[src/rtl/run_ctrl.sv]
// Run-control sequencer: parks the core at PC 0, launches on a falling edge of
// start, and stops on halt, last PC or cycle budget, then holds done until re-armed.
module run_ctrl #(
  parameter int PROG_LENGTH = 119,
  parameter int PC_W        = 10,
  parameter int CYC_W       = 16,
  parameter int TIMEOUT     = 4096
) (
  input  logic             clk,
  input  logic             reset,
  input  logic             start,
  input  logic [PC_W-1:0]  pc,
  input  logic             halt_i,
  output logic             core_run,
  output logic             pc_clear,
  output logic             done,
  output logic             timeout,
  output logic [CYC_W-1:0] cycles
);

  typedef enum logic [1:0] {
    S_IDLE,
    S_ARMED,
    S_RUN,
    S_DONE
  } state_t;

  localparam logic [PC_W-1:0]  LP_LAST_PC  = PC_W'(PROG_LENGTH);
  localparam logic [CYC_W-1:0] LP_LAST_CYC = CYC_W'(TIMEOUT - 1);

  state_t           r_state;
  state_t           w_state_nxt;
  logic             r_start_q;
  logic             r_core_run;
  logic             r_pc_clear;
  logic             r_done;
  logic             r_timeout;
  logic [CYC_W-1:0] r_cycles;
  logic             w_fall;
  logic             w_budget_hit;
  logic             w_launch;

  function automatic logic [CYC_W-1:0] sat_inc(input logic [CYC_W-1:0] v);
    return (&v) ? v : v + CYC_W'(1);
  endfunction

  assign w_fall   = r_start_q & ~start;
  assign w_launch = (r_state == S_ARMED) && (w_state_nxt == S_RUN);

  always_comb begin
    w_state_nxt  = r_state;
    w_budget_hit = 1'b0;
    case (r_state)
      S_IDLE:  if (start) w_state_nxt = S_ARMED;
      S_ARMED: if (w_fall) w_state_nxt = S_RUN;
      S_RUN: begin
        // Abort beats halt/last-PC, which beat the cycle budget.
        if (start) begin
          w_state_nxt = S_ARMED;
        end else if (halt_i || (pc == LP_LAST_PC)) begin
          w_state_nxt = S_DONE;
        end else if (r_cycles == LP_LAST_CYC) begin
          w_state_nxt  = S_DONE;
          w_budget_hit = 1'b1;
        end
      end
      S_DONE:  if (start) w_state_nxt = S_ARMED;
      default: w_state_nxt = S_IDLE;
    endcase
  end

  always_ff @(posedge clk) begin
    if (!reset) begin
      r_state    <= S_IDLE;
      r_start_q  <= 1'b1;
      r_core_run <= 1'b0;
      r_pc_clear <= 1'b1;
      r_done     <= 1'b0;
      r_timeout  <= 1'b0;
      r_cycles   <= '0;
    end else begin
      r_state    <= w_state_nxt;
      r_start_q  <= start;
      // Outputs are decoded from the next state so they change with the state flop.
      r_core_run <= (w_state_nxt == S_RUN);
      r_pc_clear <= (w_state_nxt == S_IDLE) || (w_state_nxt == S_ARMED);
      r_done     <= (w_state_nxt == S_DONE);
      if (w_launch) begin
        r_cycles  <= '0;
        r_timeout <= 1'b0;
      end else if (r_state == S_RUN) begin
        r_cycles <= sat_inc(r_cycles);
        if (w_state_nxt == S_DONE) r_timeout <= w_budget_hit;
      end
    end
  end

  assign core_run = r_core_run;
  assign pc_clear = r_pc_clear;
  assign done     = r_done;
  assign timeout  = r_timeout;
  assign cycles   = r_cycles;

endmodule

[config.mk]
export PLATFORM = ihp-sg13g2
export DESIGN_NAME = run_ctrl
export DESIGN_NICKNAME = d
export VERILOG_FILES = /design/src/rtl/run_ctrl.sv
export SDC_FILE = /design/constraint.sdc
export NUM_CORES = 1
export LEC_CHECK = 0
export BUFFER_PORTS_ARGS = -buffer_cell sg13g2_buf_2
export CAP_MARGIN = 20
export CORE_MARGIN = 17
export CORE_UTILIZATION = 47
export CTS_CLUSTER_DIAMETER = 40
export DETAILED_ROUTE_END_ITERATION = 6
export PLACE_DENSITY = 0.76
export SLEW_MARGIN = 30
export SYNTH_ARGS = -nofsm -noshare
export SYNTH_HDL_FRONTEND = slang
export SYNTH_SLANG_ARGS = --single-unit
export TNS_END_PERCENT = 5
[constraint.sdc]
create_clock -name clk -period 0.95 [get_ports clk]
set_input_delay 0.095 -clock clk [delete_from_list [all_inputs] [get_ports clk]]
set_output_delay 0.095 -clock clk [all_outputs]
set_load 0.05 [all_outputs]
==> results of run 1 <==
-- flip-flops by register name, indices dropped and copies added (netlist names) --
register,cells
r_state,2
cycles,16
core_run,1
r_start_q,1
done,1
pc_clear,1
timeout,1
-- per-stage QoR --
stage	setup TNS [ns]	setup slack, ns	cell area, sq um	cells
6_report	-2.150	-0.1720	2972	224
5_1_grt	-3.873	-0.2549	2972	224
3_5_place_dp	-1.092	-0.1251	2856	213
4_1_cts	-1.235	-0.1095	2943	224
3_3_place_gp	-0.3443	-0.06022	2856	213
2_1_floorplan	-1.832	-0.1377	2324	149
-- synth_stat cells --
cell | n | area share (%)
xor2_1 | 1 | 0.68
and4_1 | 1 | 0.68
nor3_1 | 9 | 3.8
a21o_1 | 1 | 0.59
dfrbpq_1 | 23 | 53
or2_1 | 1 | 0.42
inv_1 | 11 | 2.8
nand3_1 | 7 | 3.0
and3_1 | 2 | 1.2
nor2_2 | 1 | 0.51
xnor2_1 | 8 | 5.4
and2_1 | 4 | 1.7
nor2b_1 | 3 | 1.3
a21oi_1 | 4 | 1.7
buf_1 | 1 | 0.34
a21oi_2 | 2 | 1.4
nor4_1 | 3 | 1.5
nor2_1 | 18 | 6.1
buf_4 | 1 | 0.68
a22oi_1 | 1 | 0.51
nand2_1 | 5 | 1.7
or3_1 | 2 | 1.2
o21ai_1 | 3 | 1.3
nand2b_1 | 4 | 1.7
nor3_2 | 3 | 2.3
nor4_2 | 1 | 1.0
tiehi | 1 | 0.34
mux2_1 | 1 | 0.85
nand4_1 | 5 | 2.5
-- worst max-delay path, delay by kind of cell (launching register included) --
family | cells | cell delay (ns)
simple gates | 4 | 0.68
flops | 1 | 0.20
xor+xnor | 1 | 0.12
-- power by group --
group | switching [mW] | internal [mW]
sequential | 0.00342 | 1.30
clock | 0.219 | 0.132
combinational | 0.0529 | 0.0342
-- cell families (layout without fill, tap and decap cells) --
group | after synthesis | count (layout) | synth area share [%]
xor gates and xnor gates | 9 | 9 | 6.117
and+or+nand+nor | 69 | 69 | 30.67
other | 1 | 23 | 0.3399
AOI/OAI and AO/OA | 11 | 11 | 5.436
DFF | 23 | 23 | 52.76
muxes | 1 | 1 | 0.8496
buffers and inverters | 13 | 88 | 3.823
-- layout make-up --
type                    instances  area [sq um]
inverters                      11         59.88
clock buffers                   7         59.88
multi-input cells              90         948.9
fillers                       230          1315
clock inverters                 1         5.443
repair buffers                 69         575.2
flip-flops and latches         23          1156
tie cells                      23         166.9
-- metal layers --
layer	vias up	wire length, um	global-route usage, %
Metal1	614	-	-
Metal2	469	2744	17.90
Metal3	34	1603	8.603
Metal4	0	236	0.5636
Metal5	-	0	0
-- what timing repair did --
| item | CTS | global route |
|---|---|---|
| setup endpoints to repair | 20 | 20 |
| hold buffers | 0 | 0 |
| pin swaps | 15 | 5 |
| gates resized for setup | 0 | 6 |
| setup buffers | 3 | 0 |
| hold endpoints to repair | 0 | 0 |
-- cell usage in the layout, fill, tap and decap left out, types with 2 or more instances in the layout --
| master | instances |
|---|---|
| nor2b_1 | 3 |
| nor2_2 | 3 |
| and3_1 | 2 |
| and2_1 | 4 |
| inv_1 | 12 |
| dfrbpq_2 | 16 |
| a21oi_2 | 3 |
| tiehi | 23 |
| nor3_1 | 7 |
| a21oi_1 | 3 |
| buf_2 | 42 |
| nand2b_1 | 4 |
| nor3_2 | 5 |
| nand4_1 | 5 |
| nor2_1 | 16 |
| nor4_1 | 3 |
| nand3_1 | 7 |
| buf_1 | 33 |
| xnor2_1 | 8 |
| o21ai_1 | 3 |
| dfrbpq_1 | 7 |
| nand2_1 | 5 |
-- final timing paths --
| check | startpoint | cells past startpoint | end | slack [ns] |
|---|---|---|---|---|
| max | cycles[3]$_SDFFE_PP0P_ | 5 | cycles[10]$_SDFFE_PP0P_ | -0.17 |
| min | reset | 2 | r_state[0]$_SDFF_PN0_ | 0.07 |
| max reg2reg | cycles[3]$_SDFFE_PP0P_ | 5 | cycles[10]$_SDFFE_PP0P_ | -0.17 |
| min reg2reg | cycles[7]$_SDFFE_PP0P_ | 3 | cycles[7]$_SDFFE_PP0P_ | 0.40 |
==> flow_summary.toml, run 1 <==
[timing]
slew_violations = 0
period_share_pct = 118.1
fin_ws_ns = -0.1720
hold_viol = 0
finalSetupViolCount = 20
tightest_slew_ns = 0.2230
skew_ns = 0.007851
whs_ns = 0.07082
fmax_mhz = 891.3
post-route-min-period_ns = 1.122
drv_fanout = 0
rsz0062_at_grt = "yes"
slew_headroom_pct = 91.11

[routing]
antenna_left = 0
drtPass1Iterations = 4
drtIter0Drc = 58
wl_per_cell_um = 20.46
avgViaCountPerCell = 4.987
drc = 0
vias = 1117
drt_wl_total_um = 4584

[status]
outcome = "complete, but fails checks"
violations = "negative setup slack"

[power_and_ir_drop]
power_density_nw_per_um2 = 587.2
power_leakage_nw = 92.84
power_mw = 1.745
irDropWorstVdd_uv = 3342

[floorplan]
die_y_um = 101.4
taps = 0
die-width_um = 101.4
core_sq_um = 4287
initial_core_util_pct = 49.81
die_area_sq_um = 10280
rows = 17
ios = 34

[synth]
ys_seq_area_share_pct = 52.76
ys.warnings.count = 1
netlist_area_sq_um = 2136
synth_cell_type_count = 29
ys_ff_latch = 23
syn_inst = 127
syn_avg_cell_area_sq_um = 16.82

[finish]
nets = 237
insertedDiodeCount = 0
synthToLayoutAreaGrowth_pct = 39.17
finish.utilization_pct = 69.32
drive_gt1_share_pct = 32.14

[global_routing]
grt_antenna_before_repair = 0
grt_pass1_vias = 1167
gr-total-overflow = 0
grt_first_pass_wirelength_um = 7077
grt_usage_pct = 6.416
grt_max_degree = 9

[critical_path]
crit_chain = "nand3_1, or3_2, nor3_1, xnor2_1, nor2_1"
slowest_delay_ns = 0.29
arrival_ns = 1.22
cp_max_fo = 6
critical_path_required_ns = 1.05
startpoint_type = "flip-flop"
cp-end-kind = "flip-flop"
path_class = "reg2reg"
cp_slowest_cell = "or3_2"

[job]
maxCapViolations = 0

[cts]
cts.clk_slew.worst_paths_ns = 0.08
clk_path_buf_depth = 2
cts.sinks = 23
clock_latency_ns = 0.21
htreeDepth = 2
root_buffer = "buf_2"
cts_tree = "built"
numCtsBuffers = 5

[placed_design]
place_hpwl_um = 3546
gp_congestion = 0.4882
port_buffers = 33

[min_path]
hold_class = "in2reg"
Power figures use the tool's default switching activity.
==> run 2, diff against run 1 <==
--- a/config.mk
+++ b/config.mk
@@ -5,13 +5,14 @@
 export SDC_FILE = /design/constraint.sdc
 export NUM_CORES = 1
 export LEC_CHECK = 0
+export ABC_AREA = 1
 export BUFFER_PORTS_ARGS = -buffer_cell sg13g2_buf_2
 export CAP_MARGIN = 20
 export CORE_MARGIN = 17
-export CORE_UTILIZATION = 47
+export CORE_UTILIZATION = 49
 export CTS_CLUSTER_DIAMETER = 40
 export DETAILED_ROUTE_END_ITERATION = 6
-export PLACE_DENSITY = 0.76
+export PLACE_DENSITY = 0.77
 export SLEW_MARGIN = 30
 export SYNTH_ARGS = -nofsm -noshare
 export SYNTH_HDL_FRONTEND = slang
==> flow_summary.toml, run 2 <==
[status]
outcome = "complete, but fails checks"
violations = "negative setup slack"

[min_path]
hold_class = "in2reg"

[cts]
cts_tree = "built"
clock_latency_ns = 0.19
cts.sinks = 23
holdBufCountCts = 0
htreeDepth = 2
cts.clk_slew.worst_paths_ns = 0.05
numCtsBuffers = 5
clk_path_buf_depth = 2
root_buffer = "buf_4"

[floorplan]
die_area_sq_um = 10840
rows = 18
core_sq_um = 4736
die_y_um = 104.1
ios = 34
initial_core_util_pct = 50.84
taps = 0
die-width_um = 104.1

[routing]
vias = 1266
route.metal3.wl_um = 1790
wl_metal2_um = 2860
drtPass1Iterations = 4
drtIter0Drc = 44
avgViaCountPerCell = 4.724
drt_wl_total_um = 4764
metal4_length_um = 113
wl_per_cell_um = 17.78
drc = 0
antenna_left = 0

[finish]
drive_gt1_share_pct = 33.96
synthToLayoutAreaGrowth_pct = 39.19
mostFrequentLayoutCell = "buf_1"
nets = 281
fin_area_sq_um = 3351
final_cell_mix = "41 x buf_1, 40 x buf_2, 23 x tiehi, 21 x nand2_1, 18 x nand3_1"
insertedDiodeCount = 0
largest_register_ffs = 16

[global_routing]
grt_antenna_before_repair = 0
grt_max_degree = 9
grt_first_pass_wirelength_um = 7848
gr-total-overflow = 0
grt_pass1_vias = 1356
grt_usage_pct = 6.724

[job]
maxCapViolations = 0

[synth]
synth_top_area_share_pct = 46.80
netlist_area_sq_um = 2408
syn_avg_cell_area_sq_um = 14.95
synth_cell_type_count = 26
yosysMostFrequentCell = "nand2_1"
synth_top_flop_cell = "dfrbpq_1"
ys_seq_area_share_pct = 46.80
ys_ff_latch = 23
synth_top_area_cell = "dfrbpq_1"
syn_inst = 161
ys_top_cells_by_area = "dfrbpq_1 47%, nand2_1 7.2%, nand3_1 6.8%, nor2_1 6.3%, a21oi_2 4.8%"
synth_commonest_cells = "24 x nand2_1, 23 x dfrbpq_1, 21 x nor2_1"
ys.warnings.count = 1

[timing]
slew_violations = 0
tightest_slew_ns = 0.2452
fin_ws_ns = -0.3546
finalSetupViolCount = 20
drv_fanout = 0
period_share_pct = 137.3
slew_headroom_pct = 90.22
fmax_mhz = 766.5
rsz0062_at_grt = "yes"
post-route-min-period_ns = 1.305
hold_viol = 0
skew_ns = 0.004933

[power_and_ir_drop]
power_leakage_nw = 104.3
power_mw = 1.877
power_density_nw_per_um2 = 560.0
irDropWorstVdd_uv = 5911

[critical_path]
cp-end-kind = "flip-flop"
path_class = "reg2reg"
startpoint_type = "flip-flop"
arrival_ns = 1.37
cp_max_fo = 3
critical_path_required_ns = 1.01

[placed_design]
gp_congestion = 0.4716
post_dp_cell_area_sq_um = 3173
port_buffers = 33
place_hpwl_um = 3971
preCtsSetupSlack_ns = -0.3814
## run 2: cell count changes in the layout (fill, tap and decap cells not counted), sizes merged, moves of 4 or more
| cell | before | now |
|---|---|---|
| nor2 | 19 | 23 |
| xnor2 | 8 | 3 |
| a21oi | 6 | 13 |
| nand2 | 5 | 34 |
| nand3 | 7 | 18 |
| nor3 | 12 | 5 |
| nand4 | 5 | 1 |
| buf | 76 | 89 |
| xor2 | 1 | 5 |
## run 2: kinds of logic (layout without fill, tap and decap cells)
kind of cell	after synthesis	count (layout)	synth area share (%)
other	1	23	0.3014
AO/OA/AOI/OAI	14	14	7.084
buffers and inverters	19	104	5.953
AND/OR/NAND/NOR	96	96	35.04
XOR/XNOR	8	8	4.823
flip-flops	23	23	46.80
## run 2: critical path: stages (launching register included)
cell,delay [ns]
dfrbpq_2,0.19
nand2_2,0.06
nor2b_2,0.06
nand3_1,0.13
nor3_2,0.10
and2_2,0.13
nand4_1,0.11
buf_2,0.12
nand2_2,0.06
buf_2,0.10
nor2b_2,0.03
nor3_2,0.07
## run 2: path summary, 6_finish.rpt
check                         start                      end  slack (ns)  depth (start not counted)
max          cycles[0]$_SDFFE_PP0P_  cycles[13]$_SDFFE_PP0P_       -0.35                         11
min                           reset     r_start_q$_SDFF_PN1_        0.04                          2
max reg2reg  cycles[0]$_SDFFE_PP0P_  cycles[13]$_SDFFE_PP0P_       -0.35                         11
min reg2reg    timeout$_SDFFE_PP0P_     timeout$_SDFFE_PP0P_        0.36                          2
## run 2: layer usage
layer	vias to the layer above	share of wire (%)	global-route usage, %
Metal4	0	2.4	0.2270
Metal5	-	0	0
Metal1	722	-	-
Metal3	18	38	9.434
Metal2	526	60	18.47
## run 2: what timing repair did
item	CTS	global route
setup endpoints to repair	20	20
resized for setup	11	6
cloned	0	0
pin swaps	4	6
setup buffers	3	3
endpoints found under the hold margin	0	0
## run 2: per-stage QoR
stage	TNS [ns]	instances	util, %	hold slack [ns]
detailed placement	-6.047	255	67.01	0.2458
global route	-8.701	268	70.77	0.02907
finish	-6.011	268	70.77	0.03791
CTS	-6.400	266	70.11	0.03720
global placement	-4.343	255	67.01	0.2413
floorplan	-7.736	183	-	0.1640
## run 2: report_power, final
part	switching [mW]	total [mW]	internal, mW
Sequential	0.00521	1.32	1.32
Clock	0.205	0.426	0.221
Combinational	0.0805	0.129	0.0488
Total	0.291	1.88	1.59
## run 2: layout make-up
class                           count  area (sq um)
Clock buffer                        7         87.09
Fill cell                         243          1384
Multi-Input combinational cell    118          1168
Clock inverter                      1         5.443
Tie cell                           23         166.9
Sequential cell                    23          1138
Timing Repair Buffer               82         707.6
Inverter                           14         78.02
==> run 3, diff against run 2 <==
--- a/config.mk
+++ b/config.mk
@@ -9,10 +9,10 @@
 export BUFFER_PORTS_ARGS = -buffer_cell sg13g2_buf_2
 export CAP_MARGIN = 20
 export CORE_MARGIN = 17
-export CORE_UTILIZATION = 49
+export CORE_UTILIZATION = 58
 export CTS_CLUSTER_DIAMETER = 40
 export DETAILED_ROUTE_END_ITERATION = 6
-export PLACE_DENSITY = 0.77
+export PLACE_DENSITY = 0.86
 export SLEW_MARGIN = 30
 export SYNTH_ARGS = -nofsm -noshare
 export SYNTH_HDL_FRONTEND = slang
==> constraint.sdc (replaced) <==
create_clock -name clk -period 1.68 [get_ports clk]
set_input_delay 0.168 -clock clk [delete_from_list [all_inputs] [get_ports clk]]
set_output_delay 0.168 -clock clk [all_outputs]
set_load 0.05 [all_outputs]
==> flow_summary.toml, run 3 (synthesized netlist as in run 2, its figures left out) <==
[routing]
wl_per_cell_um = 20.66
route.metal3.wl_um = 1937
drc = 0
metal4_length_um = 249
vias = 1219
top_layer = "Metal4"
wl_metal2_um = 2502
drtIter0Drc = 109
drt_wl_total_um = 4689
avgViaCountPerCell = 5.370
antenna_left = 0
drtPass1Iterations = 4

[floorplan]
die-width_um = 98.43
taps = 0
initial_core_util_pct = 62.36
ios = 34
rows = 16
die_y_um = 98.43
core_sq_um = 3861
die_area_sq_um = 9688

[timing]
rsz0062_at_grt = "no"
skew_ns = 0.01435
period_share_pct = 89.96
fmax_mhz = 661.6
hold_viol = 0
finalSetupViolCount = 0
setup_tns_ns = 0
post-route-min-period_ns = 1.511
fin_ws_ns = 0.1686
whs_ns = 0.1017
slew_violations = 0
slew_headroom_pct = 88.92
drv_fanout = 0
tightest_slew_ns = 0.2779

[min_path]
min_from = "reset"
hold_class = "in2reg"
hold_depth = 2
hold_end = "r_start_q$_SDFF_PN1_"

[critical_path]
r2r-end = "cycles[0]$_SDFFE_PP0P_"
critical_path_required_ns = 1.75
ff2ff_path_depth = 11
ff2ff_setup_slack_ns = 0.17
path_class = "reg2reg"
cp-end-kind = "flip-flop"
cp_max_fo = 8
arrival_ns = 1.58
r2r-start = "cycles[1]$_SDFFE_PP0P_"
startpoint_type = "flip-flop"

[cts]
cts.sinks = 23
root_buffer = "buf_2"
clock_latency_ns = 0.20
htreeDepth = 2
cts.clk_slew.worst_paths_ns = 0.08
cts_tree = "built"
clk_path_buf_depth = 2
numCtsBuffers = 5

[finish]
insertedDiodeCount = 0
largest_register_ffs = 16
nets = 242
drive_gt1_share_pct = 29.96
fin_area_sq_um = 2945
layoutNonFillerInstCount = 227
finish.utilization_pct = 76.27
mostFrequentLayoutCell = "buf_2"
final_cell_mix = "39 x buf_2, 24 x nand2_1, 23 x tiehi, 21 x nor2_1, 21 x dfrbpq_1"
synthToLayoutAreaGrowth_pct = 22.31

[placed_design]
preCtsSetupSlack_ns = 0.04343
place_hpwl_um = 3832
dp.cells = 219
gp_congestion = 0.4706
port_buffers = 33
post_dp_cell_area_sq_um = 2865

[power_and_ir_drop]
combPwrFrac_pct = 6.5
power_density_nw_per_um2 = 333.6
swShare_pct = 16.43
p_clk_share_pct = 17.9
p_seq_share_pct = 75.5
power_leakage_nw = 71.06
p_sw_mw = 0.1614
internal_power_mw = 0.8210
irDropWorstVdd_uv = 2110
power_mw = 0.9825

[global_routing]
grt_first_pass_wirelength_um = 7502
grt_antenna_before_repair = 0
grt_pass1_vias = 1180
grt_usage_pct = 7.184
gr-total-overflow = 0
grt_max_degree = 9

[status]
outcome = "completed"

[job]
maxCapViolations = 0
==> run 3: cell count changes in the layout (fill, tap and decap cells not counted), moves of 4 or more <==
cell and change:
dfrbpq_2 -4, buf_4 -6, nor2_1 +5, nor2_2 -5, buf_1 -33, dfrbpq_1 +4
==> run 3: area by class of cell <==
| class | count | area [sq um] |
|---|---|---|
| clock buffer | 5 | 45.36 |
| multi-input combinational | 118 | 1130 |
| clock inverter | 1 | 5.443 |
| tie | 23 | 166.9 |
| sequential | 23 | 1130 |
| inverter | 14 | 76.20 |
| timing repair buffer | 43 | 390.1 |
| fill | 180 | 916.3 |
==> run 3: how the worst max path moves through the flow <==
stage	start	endpoint	slack, ns	cells after the start
final	cycles[1]$_SDFFE_PP0P_	cycles[0]$_SDFFE_PP0P_	0.17	11
after global routing	cycles[0]$_SDFFE_PP0P_	cycles[0]$_SDFFE_PP0P_	0.005	11
after CTS	cycles[0]$_SDFFE_PP0P_	cycles[0]$_SDFFE_PP0P_	0.01	11
after detailed placement	cycles[0]$_SDFFE_PP0P_	cycles[0]$_SDFFE_PP0P_	0.04	11
after global placement	cycles[0]$_SDFFE_PP0P_	cycles[9]$_SDFFE_PP0P_	0.22	11
after floorplan	cycles[0]$_SDFFE_PP0P_	cycles[10]$_SDFFE_PP0P_	0.16	11
==> run 3: critical path, cell delays in order, from the launching register on <==
cell	delay [ns]
dfrbpq_2	0.23
nand2_2	0.06
nor2b_2	0.11
nand3_1	0.14
nor3_2	0.10
and2_2	0.14
nand4_1	0.12
buf_1	0.16
buf_2	0.14
nand3_1	0.05
nand2_1	0.05
nor2_1	0.08
==> run 3: metal layers <==
| metal | vias to the layer above | global-route usage [%] |
|---|---|---|
| Metal4 | 0 | 0 |
| Metal2 | 531 | 19.94 |
| Metal3 | 47 | 10.09 |
| Metal5 | - | 0 |
| Metal1 | 641 | - |
==> run 3: power groups by stage <==
stage / clock network [mW] / logic [mW] / registers (mW)
2_1_floorplan: 0 / 0.0331 / 0.762
3_3_place_gp: 0 / 0.0582 / 0.756
3_5_place_dp: 0 / 0.0618 / 0.756
4_1_cts: 0.180 / 0.0618 / 0.741
5_1_grt: 0.204 / 0.0716 / 0.740
6_report: 0.176 / 0.0640 / 0.742
==> run 3: timing repair <==
action / 4_1_cts / 5_1_grt
resized for setup: 0 / 4
endpoints found under the setup margin: 0 / 9
setup buffers: 0 / 2
hold buffers: 0 / 0
